`src/rtl/group_accumulator.sv`:
```
// group_accumulator
//   Consumes grouped words of GROUP_SIZE two's-complement lanes and adds each
//   lane into its own accumulator. After num_reads_per_iter accepted words it
//   emits one sum vector. This repeats for num_iters iterations, and then the
//   block raises done. A configure pulse in any state latches new parameters
//   and restarts the run. A parameter value of 0 is treated as 1.
// Ports
//   clk, rst                 rising-edge clock, asynchronous active-low reset
//   configure                latch num_iters / num_reads_per_iter and (re)start
//   num_iters                iterations to run
//   num_reads_per_iter       grouped words summed per iteration
//   data_in, valid_in        grouped input word; lane k = data_in[k*DATA_WIDTH +: DATA_WIDTH]
//   avail_out                block accepts data_in this cycle (registered)
//   data_out, valid_out      sum vector; lane k = data_out[k*ACC_WIDTH +: ACC_WIDTH]
//   avail_in                 downstream accepts data_out
//   done                     all iterations emitted
module group_accumulator #(
    parameter int DATA_WIDTH             = 16,
    parameter int GROUP_SIZE             = 4,
    parameter int ACC_WIDTH              = 32,
    parameter int LOG_MAX_ITERS          = 16,
    parameter int LOG_MAX_READS_PER_ITER = 16
) (
    input  logic                             clk,
    input  logic                             rst,
    input  logic                             configure,
    input  logic [LOG_MAX_ITERS-1:0]          num_iters,
    input  logic [LOG_MAX_READS_PER_ITER-1:0] num_reads_per_iter,
    input  logic [GROUP_SIZE*DATA_WIDTH-1:0]  data_in,
    input  logic                             valid_in,
    output logic                             avail_out,
    output logic [GROUP_SIZE*ACC_WIDTH-1:0]   data_out,
    output logic                             valid_out,
    input  logic                             avail_in,
    output logic                             done
);

    typedef enum logic [1:0] {
        IDLE = 2'd0,
        RUN  = 2'd1,
        OUT  = 2'd2,
        DONE = 2'd3
    } state_t;

    state_t                              state_r;
    logic [LOG_MAX_ITERS-1:0]            iters_r;
    logic [LOG_MAX_READS_PER_ITER-1:0]   reads_r;
    logic [LOG_MAX_ITERS-1:0]            iter_cnt_r;
    logic [LOG_MAX_READS_PER_ITER-1:0]   read_cnt_r;
    logic [ACC_WIDTH-1:0]                acc_r [GROUP_SIZE];

    logic                                accept_s;
    logic                                last_read_s;
    logic                                last_iter_s;
    logic [ACC_WIDTH-1:0]                sum_s [GROUP_SIZE];
    logic [LOG_MAX_ITERS-1:0]            iters_cfg_s;
    logic [LOG_MAX_READS_PER_ITER-1:0]   reads_cfg_s;

    // Sign-extend one input lane to accumulator width.
    function automatic logic [ACC_WIDTH-1:0] sext(input logic [DATA_WIDTH-1:0] v);
        return ACC_WIDTH'($signed(v));
    endfunction

    // Handshake decode, per-lane running sums and zero-as-one parameter mapping.
    always_comb begin
        accept_s    = valid_in & avail_out;
        last_read_s = (read_cnt_r == (reads_r - LOG_MAX_READS_PER_ITER'(1)));
        last_iter_s = (iter_cnt_r == (iters_r - LOG_MAX_ITERS'(1)));
        if (num_iters == '0) begin
            iters_cfg_s = LOG_MAX_ITERS'(1);
        end else begin
            iters_cfg_s = num_iters;
        end
        if (num_reads_per_iter == '0) begin
            reads_cfg_s = LOG_MAX_READS_PER_ITER'(1);
        end else begin
            reads_cfg_s = num_reads_per_iter;
        end
        for (int k = 0; k < GROUP_SIZE; k++) begin
            sum_s[k] = acc_r[k] + sext(data_in[k*DATA_WIDTH +: DATA_WIDTH]);
        end
    end

    // Control FSM, accumulators and registered outputs. Configure wins over
    // any simultaneous accept or output handshake.
    always_ff @(posedge clk or negedge rst) begin
        if (!rst) begin
            state_r    <= IDLE;
            iters_r    <= LOG_MAX_ITERS'(1);
            reads_r    <= LOG_MAX_READS_PER_ITER'(1);
            iter_cnt_r <= '0;
            read_cnt_r <= '0;
            for (int k = 0; k < GROUP_SIZE; k++) begin
                acc_r[k] <= '0;
            end
            data_out   <= '0;
            valid_out  <= 1'b0;
            avail_out  <= 1'b0;
            done       <= 1'b0;
        end else if (configure) begin
            state_r    <= RUN;
            iters_r    <= iters_cfg_s;
            reads_r    <= reads_cfg_s;
            iter_cnt_r <= '0;
            read_cnt_r <= '0;
            for (int k = 0; k < GROUP_SIZE; k++) begin
                acc_r[k] <= '0;
            end
            valid_out  <= 1'b0;
            avail_out  <= 1'b1;
            done       <= 1'b0;
        end else begin
            case (state_r)
                IDLE: begin
                    avail_out <= 1'b0;
                end
                RUN: begin
                    if (accept_s) begin
                        if (last_read_s) begin
                            // Final word of the iteration goes straight into the output.
                            for (int k = 0; k < GROUP_SIZE; k++) begin
                                data_out[k*ACC_WIDTH +: ACC_WIDTH] <= sum_s[k];
                                acc_r[k] <= '0;
                            end
                            read_cnt_r <= '0;
                            valid_out  <= 1'b1;
                            avail_out  <= 1'b0;
                            state_r    <= OUT;
                        end else begin
                            for (int k = 0; k < GROUP_SIZE; k++) begin
                                acc_r[k] <= sum_s[k];
                            end
                            read_cnt_r <= read_cnt_r + LOG_MAX_READS_PER_ITER'(1);
                        end
                    end
                end
                OUT: begin
                    if (avail_in) begin
                        valid_out <= 1'b0;
                        if (last_iter_s) begin
                            done    <= 1'b1;
                            state_r <= DONE;
                        end else begin
                            iter_cnt_r <= iter_cnt_r + LOG_MAX_ITERS'(1);
                            avail_out  <= 1'b1;
                            state_r    <= RUN;
                        end
                    end
                end
                DONE: begin
                    avail_out <= 1'b0;
                    valid_out <= 1'b0;
                end
                default: begin
                    state_r   <= IDLE;
                    avail_out <= 1'b0;
                    valid_out <= 1'b0;
                end
            endcase
        end
    end

endmodule

```
`config.mk`:
```
export PLATFORM = ihp-sg13g2
export DESIGN_NAME = group_accumulator
export DESIGN_NICKNAME = d
export VERILOG_FILES = /design/src/rtl/group_accumulator.sv
export SDC_FILE = /design/constraint.sdc
export NUM_CORES = 1
export LEC_CHECK = 0
export BUFFER_PORTS_ARGS = -buffer_cell sg13g2_buf_2
export CAP_MARGIN = 20
export CORE_MARGIN = 17
export CORE_UTILIZATION = 30
export CTS_BUF_LIST = sg13g2_buf_16
export CTS_CLUSTER_DIAMETER = 30
export DETAILED_ROUTE_END_ITERATION = 6
export PLACE_DENSITY = 0.47
export SETUP_SLACK_MARGIN = 0.05
export SLEW_MARGIN = 20
export SYNTH_ARGS = -nofsm -noshare
export SYNTH_HDL_FRONTEND = slang
export SYNTH_SLANG_ARGS = --single-unit
```
`constraint.sdc`:
```
create_clock -name clk -period 2.1 [get_ports clk]
set_input_delay 0 -clock clk [delete_from_list [all_inputs] [get_ports clk]]
set_output_delay 0 -clock clk [all_outputs]
set_load 0.02 [all_outputs]
```
Word-level counts from Yosys, hierarchy flattened
Cells that the tools add are included.

ROM bits: 0. Register bits after elaboration: 325. Input port bits: 101. Output and inout bits: 131. Bits in latches: 0. Word-level logic and storage cells: 86. Memories: 0. Memory bits (writable): 0.

Equality and inequality tests: 10. Multipliers: 0. Reductions and logical operators: 18. Order comparisons: 0. Add/subtract/negate cells: 8. Divide/modulo/power cells: 0. Bitwise logic cells: 2. Shift operators: 0. Muxes and demuxes: 35.

Operators by type and width (number): 128-bit 2-to-1 mux (4); 16-bit 2-to-1 mux (10); 32-bit adder (4); 16-bit by 1-bit adder with 16-bit output (second input constant) (2); 16-bit equality test (2); 16-bit zero test (2); 16-bit by 1-bit subtractor with 16-bit output (second input constant) (2); 4-bit AND reduction (4); 1-bit 2-to-1 mux (13); 3-bit inequality test (second input constant) (4); 2-bit 2-to-1 mux (5); 2-bit nonzero test (5); 1-bit one-hot mux with 3 select lines (2); 3-bit AND reduction (2); 2-bit equality test (second input constant) (2); 2-bit one-hot mux with 2 select lines (1); 4-bit nonzero test (1); 3-bit nonzero test (1); 2-bit by 1-bit equality test with 1-bit output (second input constant) (1); 2-bit zero test (1); 2-bit inequality test (second input constant) (1); 2-bit AND reduction (1); 2-bit OR reduction (1); 1-bit bitwise AND (1); 1-bit inverter (1).

Depth between registers and ports, before layout
Gate-level depths: netlist of run 1.

Word-level depth: 6. Depth in mapped cells: 19. Depth with buffers taken out: 12.

Least setup slack after synthesis of run 1
Ideal clock, no wire load.

Path kind: register -> register. From: register avail_out. To: register read_cnt_r[15]. Library setup time: 122 ps. Path buffers: 6. Stages on the path, launching flop included: 18. Data required time: 1978 ps. Path slack: 20 ps. Data arrival time: 1958 ps. Clock period less this slack: 2080 ps. Path through: dfrbpq_1 -> buf_2 -> nand4_1 -> buf_2 -> nand2_1 -> buf_4 -> and2_1 -> buf_2 -> nand4_1 -> buf_2 -> nor3_2 -> and4_1 -> buf_2 -> nand3_1 -> nor2_2 -> nand4_1 -> xor2_1 -> nor2_1.

Word-level cells in the longest chain between the ends: 3.

Ends and longest elaborated chain: from (decl) (line 31) `output logic avail_out,`; from (signal assigned) (line 98) `avail_out <= 1'b0;`; from (signal assigned) (line 110) `avail_out <= 1'b1;`; from (signal assigned) (line 115) `avail_out <= 1'b0;`; 1-bit bitwise AND (line 66) `accept_s = valid_in & avail_out;`; 2-bit nonzero test (no source line); 2-bit AND reduction (no source line); to (signal assigned) (line 133) `read_cnt_r <= read_cnt_r + LOG_MAX_READS_PER_ITER'(1);`; to (decl) (line 49) `logic [LOG_MAX_READS_PER_ITER-1:0] read_cnt_r;`.

Every way passes these cells. A chain may end at the register's enable or synchronous reset.

Final worst setup path of run 1
From: register acc_r[100] (netlist bit). To: register acc_r[126] (netlist bit).

Word-level cells in the longest chain between the ends: 5.

Ends and longest elaborated chain: from (decl) (line 50) `logic [ACC_WIDTH-1:0] acc_r [GROUP_SIZE];`; from (signal, indexed assignment) (line 131) `acc_r[k] <= sum_s[k];`; 32-bit adder (line 80) `sum_s[k] = acc_r[k] + sext(data_in[k*DATA_WIDTH +: DATA_WIDTH]);`; 128-bit 2-to-1 mux (line 119) `if (last_read_s) begin`; 128-bit 2-to-1 mux (line 118) `if (accept_s) begin`; 128-bit 2-to-1 mux (line 113) `case (state_r)`; 128-bit 2-to-1 mux (line 100) `end else if (configure) begin`.

Every way passes these cells. The select of a mux whose other input is x is not followed.

==> run metrics, run 1 <==
total routed wirelength=94.7 mm; Final setup viols=166; hold_sp=data_in[12]; number of distinct library cells after synthesis=39; WP data required=2.36 ns; clk buf depth=4; Filler Cells Inserted=7476; share of cells above drive strength 1=25.8%; CTS sink count=approximately 330; cell depth of the worst flop-to-flop path=14; RSZ-0062 raised after global routing=yes; DRC Markers=0; Worst Hold Class=in -> reg; clock skew=0.0179 ns; Worst IR Drop VDD=13.3 mV; r2r setup slk=-0.26 ns; first-pass GRT wire length=~140 mm; Syn Inst Count=2627; Final HPWL DP=71.5 mm; capturing point of the worst reg2reg path=acc_r[126]; Hold Fails Final Rpt=0; Port Buffer Count=between 200 and 250; DP Area=roughly 42000 sq um; commonest non-fill, non-tap cells in the layout=319 x o21ai_1, 316 x dfrbpq_1, 289 x buf_1, 285 x buf_2, 263 x buf_16; Num CTS Buffers=165; Initial Util=30.4%; drt pass-1 iters=5; max_cap viols=0; final net count=between 3000 and 4000; synthesized net count=2728; post-synthesis to final-layout area growth=46.7%; Top Ports=232; worst-margin pin slew=0.372 ns; hold slack=0.0467 ns; DIE AREA=155000 sq um; share of the synthesized area in the top cell type=41.0%; largest net degree at the start of global routing=17; Crit Path Category=reg -> reg; H-Tree Depth=5; Tapcells=0; clock transition at the registers of the reported paths=0.02 ns; Final Instance Area=between 50000 and 60000 sq um; Remaining Overflow, GRT=0; max-fanout violation count=1; Synth area leader=dfrbpq_1; Post-synth top flop=dfrbpq_1; vias in the first global route=20049; Yosys warning count=1; Setup crit start kind=flop; Clock Latency Late Sink=0.40 ns; Row Count=between 90 and 100; Max Slew Vio Count=0; fmax=between 0.4 and 0.5 GHz; Worst slew margin=85.2%; Power Density=503 nW/um^2; fin util=between 40% and 50%; wire per inst=~28 um; Register Area=15900 sq um; Multi-input gate area=20100 sq um; Routed Antenna Nets=0; period utilization=112%; hold path depth=4; Non-Filler Instances=3373; pre-CTS setup slack=-0.353 ns; RR Startpoint=acc_r[100]; CTS tree=done; failing checks=fanout limit, setup timing; initial antenna violation count=1; commonest non-fill, non-tap cell in the layout=o21ai_1; Synth Area per Inst=14.8 sq um; Root Buffer=buf_16; Static Leak=4980 nW; min Tclk post-route=2.36 ns; dpl cells=2912; worst setup margin=-0.260 ns; Die H=~390 um; routability cong.=~0.53; DR iter-0 viols=901; Mapped Area=38900 sq um; CP arrival=roughly 2.6 ns; largest cells by area after synthesis=dfrbpq_1 41%, o21ai_1 7.4%, xnor2_1 5.6%; Endpoint, Worst Hold=data_out[12]; Crit Path Max Fanout=7; vias=19887; register area share after synthesis=between 40 and 50%; #FFs+latches synth=325; Vias/cell=5.90; status=complete, but fails checks; Critical Path Sink Type=flop; GR Util All Layers=7.72%; Antenna Cells=0; Die Width=394 um; core footprint=128000 sq um
Yosys cell counts (all sizes together) (69+ instances only):
master	number
nand2	303
xnor2	151
xor2	99
a22oi	72
buf	338
dfrbpq	325
inv	80
nor3	91
o21ai	319
a21oi	95
mux2	69
a21o	96
nand3	75
nor2	201
how the worst max path moves through the flow:
stage                          start            to  slack [ns]  cells past startpoint
after floorplan            acc_r[96]  data_out[24]        0.05                     17
after global placement     acc_r[97]  data_out[30]       -0.31                     14
after detailed placement  reads_r[4]    acc_r[109]       -0.35                     16
after CTS                  acc_r[97]  data_out[21]       -0.24                     14
after global routing       acc_r[97]    acc_r[126]       -0.41                     15
final                     acc_r[100]    acc_r[126]       -0.26                     14
logic make-up after synthesis:
| logic type | synth area share [%] |
|---|---|
| AO/OA/AOI/OAI | 15.6 |
| XOR/XNOR | 9.33 |
| buffers and inverters | 9.37 |
| flip-flops | 41.0 |
| multiplexers | 3.22 |
| AND/OR/NAND/NOR | 21.5 |
critical path, cell delays in order (launching register included):
cell and delay, ns:
dfrbpq_1 0.22, and3_1 0.16, or2_1 0.10, a221oi_1 0.06, a221oi_1 0.26, o21ai_1 0.15
buf_2 0.11, a21o_2 0.15, o21ai_1 0.09, a221oi_1 0.13, buf_2 0.15, or3_2 0.25
and4_1 0.13, nor4_2 0.18, o21ai_1 0.09
report_power, final:
part / switching (mW) / internal [mW] / total (mW)
Clock: 3.79 / 12.3 / 16.1
Combinational: 1.71 / 1.59 / 3.30
Sequential: 0.334 / 8.91 / 9.24
Total: 5.84 / 22.8 / 28.7
sequential cells by signal (all words and copies together) (netlist names):
name        cells
acc_r         128
avail_out       1
data_out      128
done            1
iter_cnt_r     16
iters_r        16
read_cnt_r     16
reads_r        16
state_r         2
valid_out       1
timing repair:
item,CTS,global route
hold buffers,97,0
endpoints found under the hold margin,133,0
pin swaps,201,166
setup buffers,70,84
setup endpoints to repair,268,292
resized for setup,259,268
per-layer routing:
metal,vias to the layer above,global-route usage [%],routed length [um]
Metal1,10530,-,-
Metal2,9027,18.8,51000
Metal3,326,12.7,42000
Metal4,4,0,1730
Metal5,-,0,23
layout make-up:
type                    instances  area share, %
clock inverters                62          0.713
repair buffers                845           21.3
multi-input cells            1884           35.2
flip-flops and latches        325           27.9
inverters                      80          0.770
clock buffers                 177           14.1
stage by stage:
stage / power [mW] / setup TNS (ns)
6_report: 28.7 / -10.02
5_1_grt: 29.6 / -59.66
4_1_cts: 28.5 / -17.10
3_5_place_dp: 12.1 / -43.34
3_3_place_gp: 12.0 / -32.76
2_1_floorplan: 11.3 / 0
Note: power is estimated with default switching activity, not from simulation.
==> run 2, diff against run 1 <==
- CORE_UTILIZATION: 30 -> 40
- PLACE_DENSITY: 0.47 -> 0.59
==> run 2 against run 1 <==
  * The flow still finishes with violations (fanout limit, setup timing)
  * Via count is 1.8% higher
  * Combinational power hardly changed
  * Sequential share of layout area is 1.3 points higher
  * Power is 13% lower
  * Setup slack better by 0.096 ns
  * Critical endpoint is now acc_r[125]
==> run metrics, run 2 (synthesized netlist as in run 1, its figures left out) <==
switching share of power=21.3% (+0.96 points); Combinational Power Share=13.2% (+1.7 points); Hold Fails Final Rpt=0 (unchanged); worst-margin pin slew=0.418 ns (+0.0462 ns); Routed Antenna Nets=0 (unchanged); Final setup viols=160 (-3.6%); CP arrival=2.48 ns (-0.14 ns); clk buf depth=3 (-1); CTS sink count=325 (unchanged); Row Count=81 (-14%); vias=20236 (+1.8%); P_sw=5.31 mW (-9.1%); Top Ports=232 (unchanged); commonest non-fill, non-tap cells in the layout=338 x buf_1, 319 x o21ai_1, 312 x dfrbpq_1, 276 x buf_2, 237 x nand2_1; CTS tree=done; largest net degree at the start of global routing=17 (unchanged); GR Util All Layers=9.51% (+1.8 points); fin util=57.2% (+13 points); Antenna Cells=0 (unchanged); DRC Markers=0 (unchanged); biggest regs=acc_r x128, data_out x128; hold slack=0.0678 ns (+0.0211 ns); GR peak layer=Metal2; status=complete, but fails checks; Setup crit start kind=flop; Final HPWL DP=67.3 mm (-5.8%); period utilization=108% (-4.6 points); Worst IR Drop VDD=13.2 mV (-0.84%); DP Area=41400 sq um (-0.35%); Critical Path Sink Type=flop; max_cap viols=0 (unchanged); Max Slew Vio Count=0 (unchanged); clock skew=0.0175 ns (-0.000481 ns); RR Startpoint=acc_r[97]; Metal4 Use GR=0.305% (+0.30 points); pre-CTS setup slack=-0.223 ns (+0.129 ns); Seq pwr share=37.1% (+4.9 points); WP data required=2.32 ns (-0.04 ns); Remaining Overflow, GRT=0 (unchanged); Non-Filler Instances=3340 (-0.98%); failing checks=fanout limit, setup timing; Vias/cell=6.06 (+2.8%); H-Tree Depth=4 (-1); Final Instance Area=54500 sq um (-4.5%); routing usage on Metal2=23.8% (+5.0 points); routability cong.=0.535 (+1.8%); Power Density=457 nW/um^2 (-9.0%); Die H=346 um (-12%); min Tclk post-route=2.26 ns (-0.0964 ns); Clock Power Share=49.8% (-6.4 points); total routed wirelength=91.5 mm (-3.4%); Initial Util=40.8% (+10 points); core footprint=95200 sq um (-25%); fmax=0.442 GHz (+4.3%); Crit Path Max Fanout=7 (unchanged); final net count=3365 (-1.1%); Num CTS Buffers=121 (-27%); RSZ-0062 raised after global routing=yes; max-fanout violation count=1 (unchanged); Worst slew margin=83.3% (-1.8 points); Die Width=346 um (-12%); GRT Metal3 Usage=14.9% (+2.2 points); Crit Path Category=reg -> reg; first-pass GRT wire length=137 mm (-3.0%); wire per inst=27.4 um (-2.5%); Port Buffer Count=231 (unchanged); Root Buffer=buf_16; share of cells above drive strength 1=24.3% (-1.4 points); clock transition at the registers of the reported paths=0.02 ns (about the same); worst setup margin=-0.164 ns (+0.0964 ns); Worst Hold Class=in -> async; crit path launch=acc_r[97]; Filler Cells Inserted=4939 (-34%); post-synthesis to final-layout area growth=40.1%; drt pass-1 iters=5 (unchanged); dpl cells=2918 (+0.21%); Static Leak=3070 nW (-38%); Tapcells=0 (unchanged); commonest non-fill, non-tap cell in the layout=buf_1; Power Internal=19.6 mW (-14%); DR iter-0 viols=1289 (+43%); initial antenna violation count=0 (-1); DIE AREA=120000 sq um (-23%); vias in the first global route=20053 (+0.020%); Clock Latency Late Sink=0.35 ns (-0.05 ns)
==> run 2: changes by cell type in the layout (fill, tap and decap cells not counted), moves of 4 or more <==
cell	before	now
buf_16	263	208
buf_1	289	338
inv_4	6	29
dlygate4sd3_1	97	78
inv_1	114	98
buf_2	285	276
buf_8	76	68
nor3_1	62	70
nor3_2	29	21
nor2_1	163	168
nor2_2	38	33
dfrbpq_1	316	312
dfrbpq_2	9	13
==> run 2: cell type report <==
class | count | area, sq um | share of cell area [%]
clock buffers | 130 | 5900 | 10.8
clock inverters | 69 | 570 | 1.05
inverters | 80 | 439 | 0.806
multi-input cells | 1884 | 20000 | 36.8
flip-flops and latches | 325 | 15900 | 29.3
repair buffers | 852 | 11600 | 21.3
==> run 2: power groups by stage <==
| stage | sequential [mW] | clock (mW) | combinational (mW) |
|---|---|---|---|
| detailed placement | 9.26 | 0 | 2.81 |
| finish | 9.23 | 12.4 | 3.28 |
| global placement | 9.25 | 0 | 2.75 |
| global route | 9.27 | 12.8 | 3.59 |
| floorplan | 9.03 | 0 | 2.27 |
| CTS | 9.22 | 12.5 | 3.04 |
==> run 2: critical path, stage by stage (launching register included) <==
cell and delay, ns:
dfrbpq_2 0.19, a22oi_1 0.08, o21ai_1 0.13, a221oi_1 0.14, a221oi_1 0.21, o21ai_1 0.12
a21o_2 0.19, o21ai_1 0.12, a221oi_1 0.12, buf_8 0.12, buf_8 0.07, nor4_2 0.15
buf_1 0.12, a21oi_2 0.04, buf_1 0.10, a21o_1 0.10, a21o_1 0.11
==> run 2: path summary, 6_finish.rpt <==
path | endpoint | slack [ns] | cells past startpoint
worst min-delay path | data_out[21] | 0.07 | 2
worst min register to register | data_out[87] | 0.28 | 2
max in group asynchronous | acc_r[48] | 1.31 | 5
min in group clk | reads_r[7] | 0.07 | 3
worst max register to register | acc_r[125] | -0.16 | 16
worst max-delay path | acc_r[125] | -0.16 | 16
==> run 2: layer usage <==
layer	vias up	wire length (um)
Metal1	10440	-
Metal2	9247	49400
Metal3	549	38600
Metal4	0	3480
Metal5	-	0
==> run 2: timing repair <==
item,4_1_cts,5_1_grt
hold endpoints to repair,68,16
setup endpoints to repair,266,287
pin swaps,146,199
hold buffers,66,12
gates resized for setup,237,245
setup buffers,73,87
==> run 2: through the flow <==
| stage | total power, mW | setup TNS [ns] |
|---|---|---|
| after floorplan | 11.3 | 0 |
| after global routing | 25.7 | -48.37 |
| final | 24.9 | -8.50 |
| after CTS | 24.7 | -3.03 |
| after detailed placement | 12.1 | -22.55 |
| after global placement | 12.0 | -12.02 |
==> run 3, diff against run 2 <==
- GPL_ROUTABILITY_DRIVEN: unset -> 0
- SETUP_SLACK_MARGIN: 0.05 -> 0.5
==> run 3 against run 2 <==
  * The run still ends with fanout limit, setup timing unresolved
  * Via count decreased by 1.2%
  * Maximum frequency decreased by 5.5%
  * Setup slack got worse by 0.13 ns
  * Routed wire length decreased by 1.8%
  * Sequential power about the same
  * Die area unchanged
  * Cell area increased by 0.80%
  * Worst hold slack got worse by 0.025 ns
  * Critical path type unchanged
  * Critical endpoint is now acc_r[66]
  * Highest routed layer unchanged
==> run metrics, run 3 (synthesized netlist as in run 1, its figures left out) <==
DP Area=41900 sq um (+1.3%); setup TNS=-14.93 ns (-6.43 ns); commonest non-fill, non-tap cell in the layout=o21ai_1; Tapcells=0 (unchanged); period utilization=114% (+6.3 points); status=complete, but fails checks; clock transition at the registers of the reported paths=0.02 ns (about the same); DIE AREA=120000 sq um (unchanged); Routed Antenna Nets=0 (unchanged); clk buf depth=3 (unchanged); vias in the first global route=19815 (-1.2%); Final setup viols=172 (+7.5%); H-Tree Depth=4 (unchanged); wire per inst=26.9 um (-1.7%); Top Ports=232 (unchanged); worst-margin pin slew=0.408 ns (-0.00985 ns); max-fanout violation count=1 (unchanged); Clock Latency Late Sink=0.35 ns (about the same); pre-CTS setup slack=-0.160 ns (+0.0638 ns); Power Density=456 nW/um^2 (-0.25%); Num CTS Buffers=117 (-3.3%); Worst Hold Class=in -> reg; Worst IR Drop VDD=27.0 mV (+110%); WP buf/inv=22 (+18); Vias/cell=5.99 (-1.1%); total routed wirelength=89.9 mm (-1.8%); DRC Markers=0 (unchanged); slowest CP cell=dfrbpq_1; Hold Fails Final Rpt=0 (unchanged); Max Slew Vio Count=0 (unchanged); WP data required=2.31 ns (about the same); GR Util All Layers=9.34% (-0.17 points); post-synthesis to final-layout area growth=41.2%; vias=19987 (-1.2%); Row Count=81 (unchanged); Crit Path Max Fanout=3 (-4); Final HPWL DP=65.8 mm (-2.3%); largest net degree at the start of global routing=17 (unchanged); max_cap viols=0 (unchanged); Antenna Cells=0 (unchanged); DR iter-0 viols=1206 (-6.4%); drt pass-1 iters=5 (unchanged); Static Leak=3050 nW (-0.66%); Die Width=346 um (unchanged); CP arrival=2.61 ns (+0.13 ns); CTS tree=done; share of cells above drive strength 1=26.7% (+2.4 points); Root Buffer=buf_16; worst stage delay on the critical path=0.18 ns (-0.03 ns); Port Buffer Count=231 (unchanged); final net count=3356 (-0.27%); commonest non-fill, non-tap cells in the layout=319 x o21ai_1, 317 x dfrbpq_1, 315 x buf_1, 297 x buf_2, 214 x buf_16; first-pass GRT wire length=135 mm (-1.6%); dpl cells=2875 (-1.5%); Top delay family on crit path=buffers and inverters; most used cell, CP=buf_1; Initial Util=40.8% (unchanged); Non-Filler Instances=3337 (-0.090%); Die H=346 um (unchanged); Remaining Overflow, GRT=0 (unchanged); Critical Path Sink Type=flop; initial antenna violation count=0 (unchanged); CTS sink count=325 (unchanged); core footprint=95200 sq um (unchanged); min Tclk post-route=2.40 ns (+0.132 ns); clock skew=0.0246 ns (+0.00710 ns); Final Instance Area=54900 sq um (+0.80%); RSZ-0062 raised after global routing=yes; Crit Path Category=reg -> reg; Setup crit start kind=flop; hold slack=0.0427 ns (-0.0251 ns); worst setup margin=-0.296 ns (-0.132 ns); Worst slew margin=83.7% (+0.39 points); biggest regs=acc_r x128, data_out x128; failing checks=fanout limit, setup timing; fmax=0.417 GHz (-5.5%)
==> run 3: layer usage <==
layer	GRT usage (%)	wire, um
Metal2	23.1	48800
Metal3	14.9	38300
Metal4	0.221	2720
Metal5	0	0
==> run 3: metrics by stage <==
| stage | power, mW | utilization [%] |
|---|---|---|
| finish | 25.0 | 57.6 |
| global route | 25.8 | 57.6 |
| CTS | 24.8 | 53.5 |
| detailed placement | 12.0 | 44.0 |
| global placement | 12.0 | 44.0 |
| floorplan | 11.4 | - |
==> run 3: report_power, final <==
group | switching, mW | internal (mW)
Combinational | 1.70 | 1.56
Clock | 3.26 | 9.27
Sequential | 0.327 | 8.90
==> run 3: final cells by class <==
| cell class | instances | area (sq um) |
|---|---|---|
| flip-flops and latches | 325 | 15900 |
| multi-input cells | 1884 | 20300 |
| clock buffers | 132 | 5990 |
| fillers | 4918 | 40300 |
| repair buffers | 847 | 11700 |
| clock inverters | 69 | 546 |
| inverters | 80 | 439 |
==> run 3: worst register-to-register path: cells and delay by family (launching register included) <==
family / cells / stage delay [ns]
flip-flops: 1 / 0.18
XOR/XNOR: 1 / 0.14
buffers and inverters: 22 / 1.53
AO/OA/AOI/OAI: 3 / 0.31
AND/OR/NAND/NOR: 2 / 0.12
==> run 3: timing repair <==
item                                    in CTS  in global routing
endpoints found under the setup margin     293                293
pin swaps                                   70                148
hold buffers                                71                  2
setup buffers                               92                 96
endpoints found under the hold margin       75                  2
resized for setup                           86                333
==> run 3: final timing paths <==
| check | start | depth (start not counted) | slack (ns) | endpoint |
|---|---|---|---|---|
| setup / recovery | acc_r[64] | 28 | -0.30 | acc_r[66] |
| hold / removal | data_in[32] | 5 | 0.04 | data_out[65] |
| setup reg to reg | acc_r[64] | 28 | -0.30 | acc_r[66] |
| hold reg to reg | data_out[89] | 2 | 0.28 | data_out[89] |
| max in group asynchronous | rst | 4 | 1.31 | acc_r[85] |
| min in group asynchronous | rst | 2 | 0.14 | acc_r[48] |
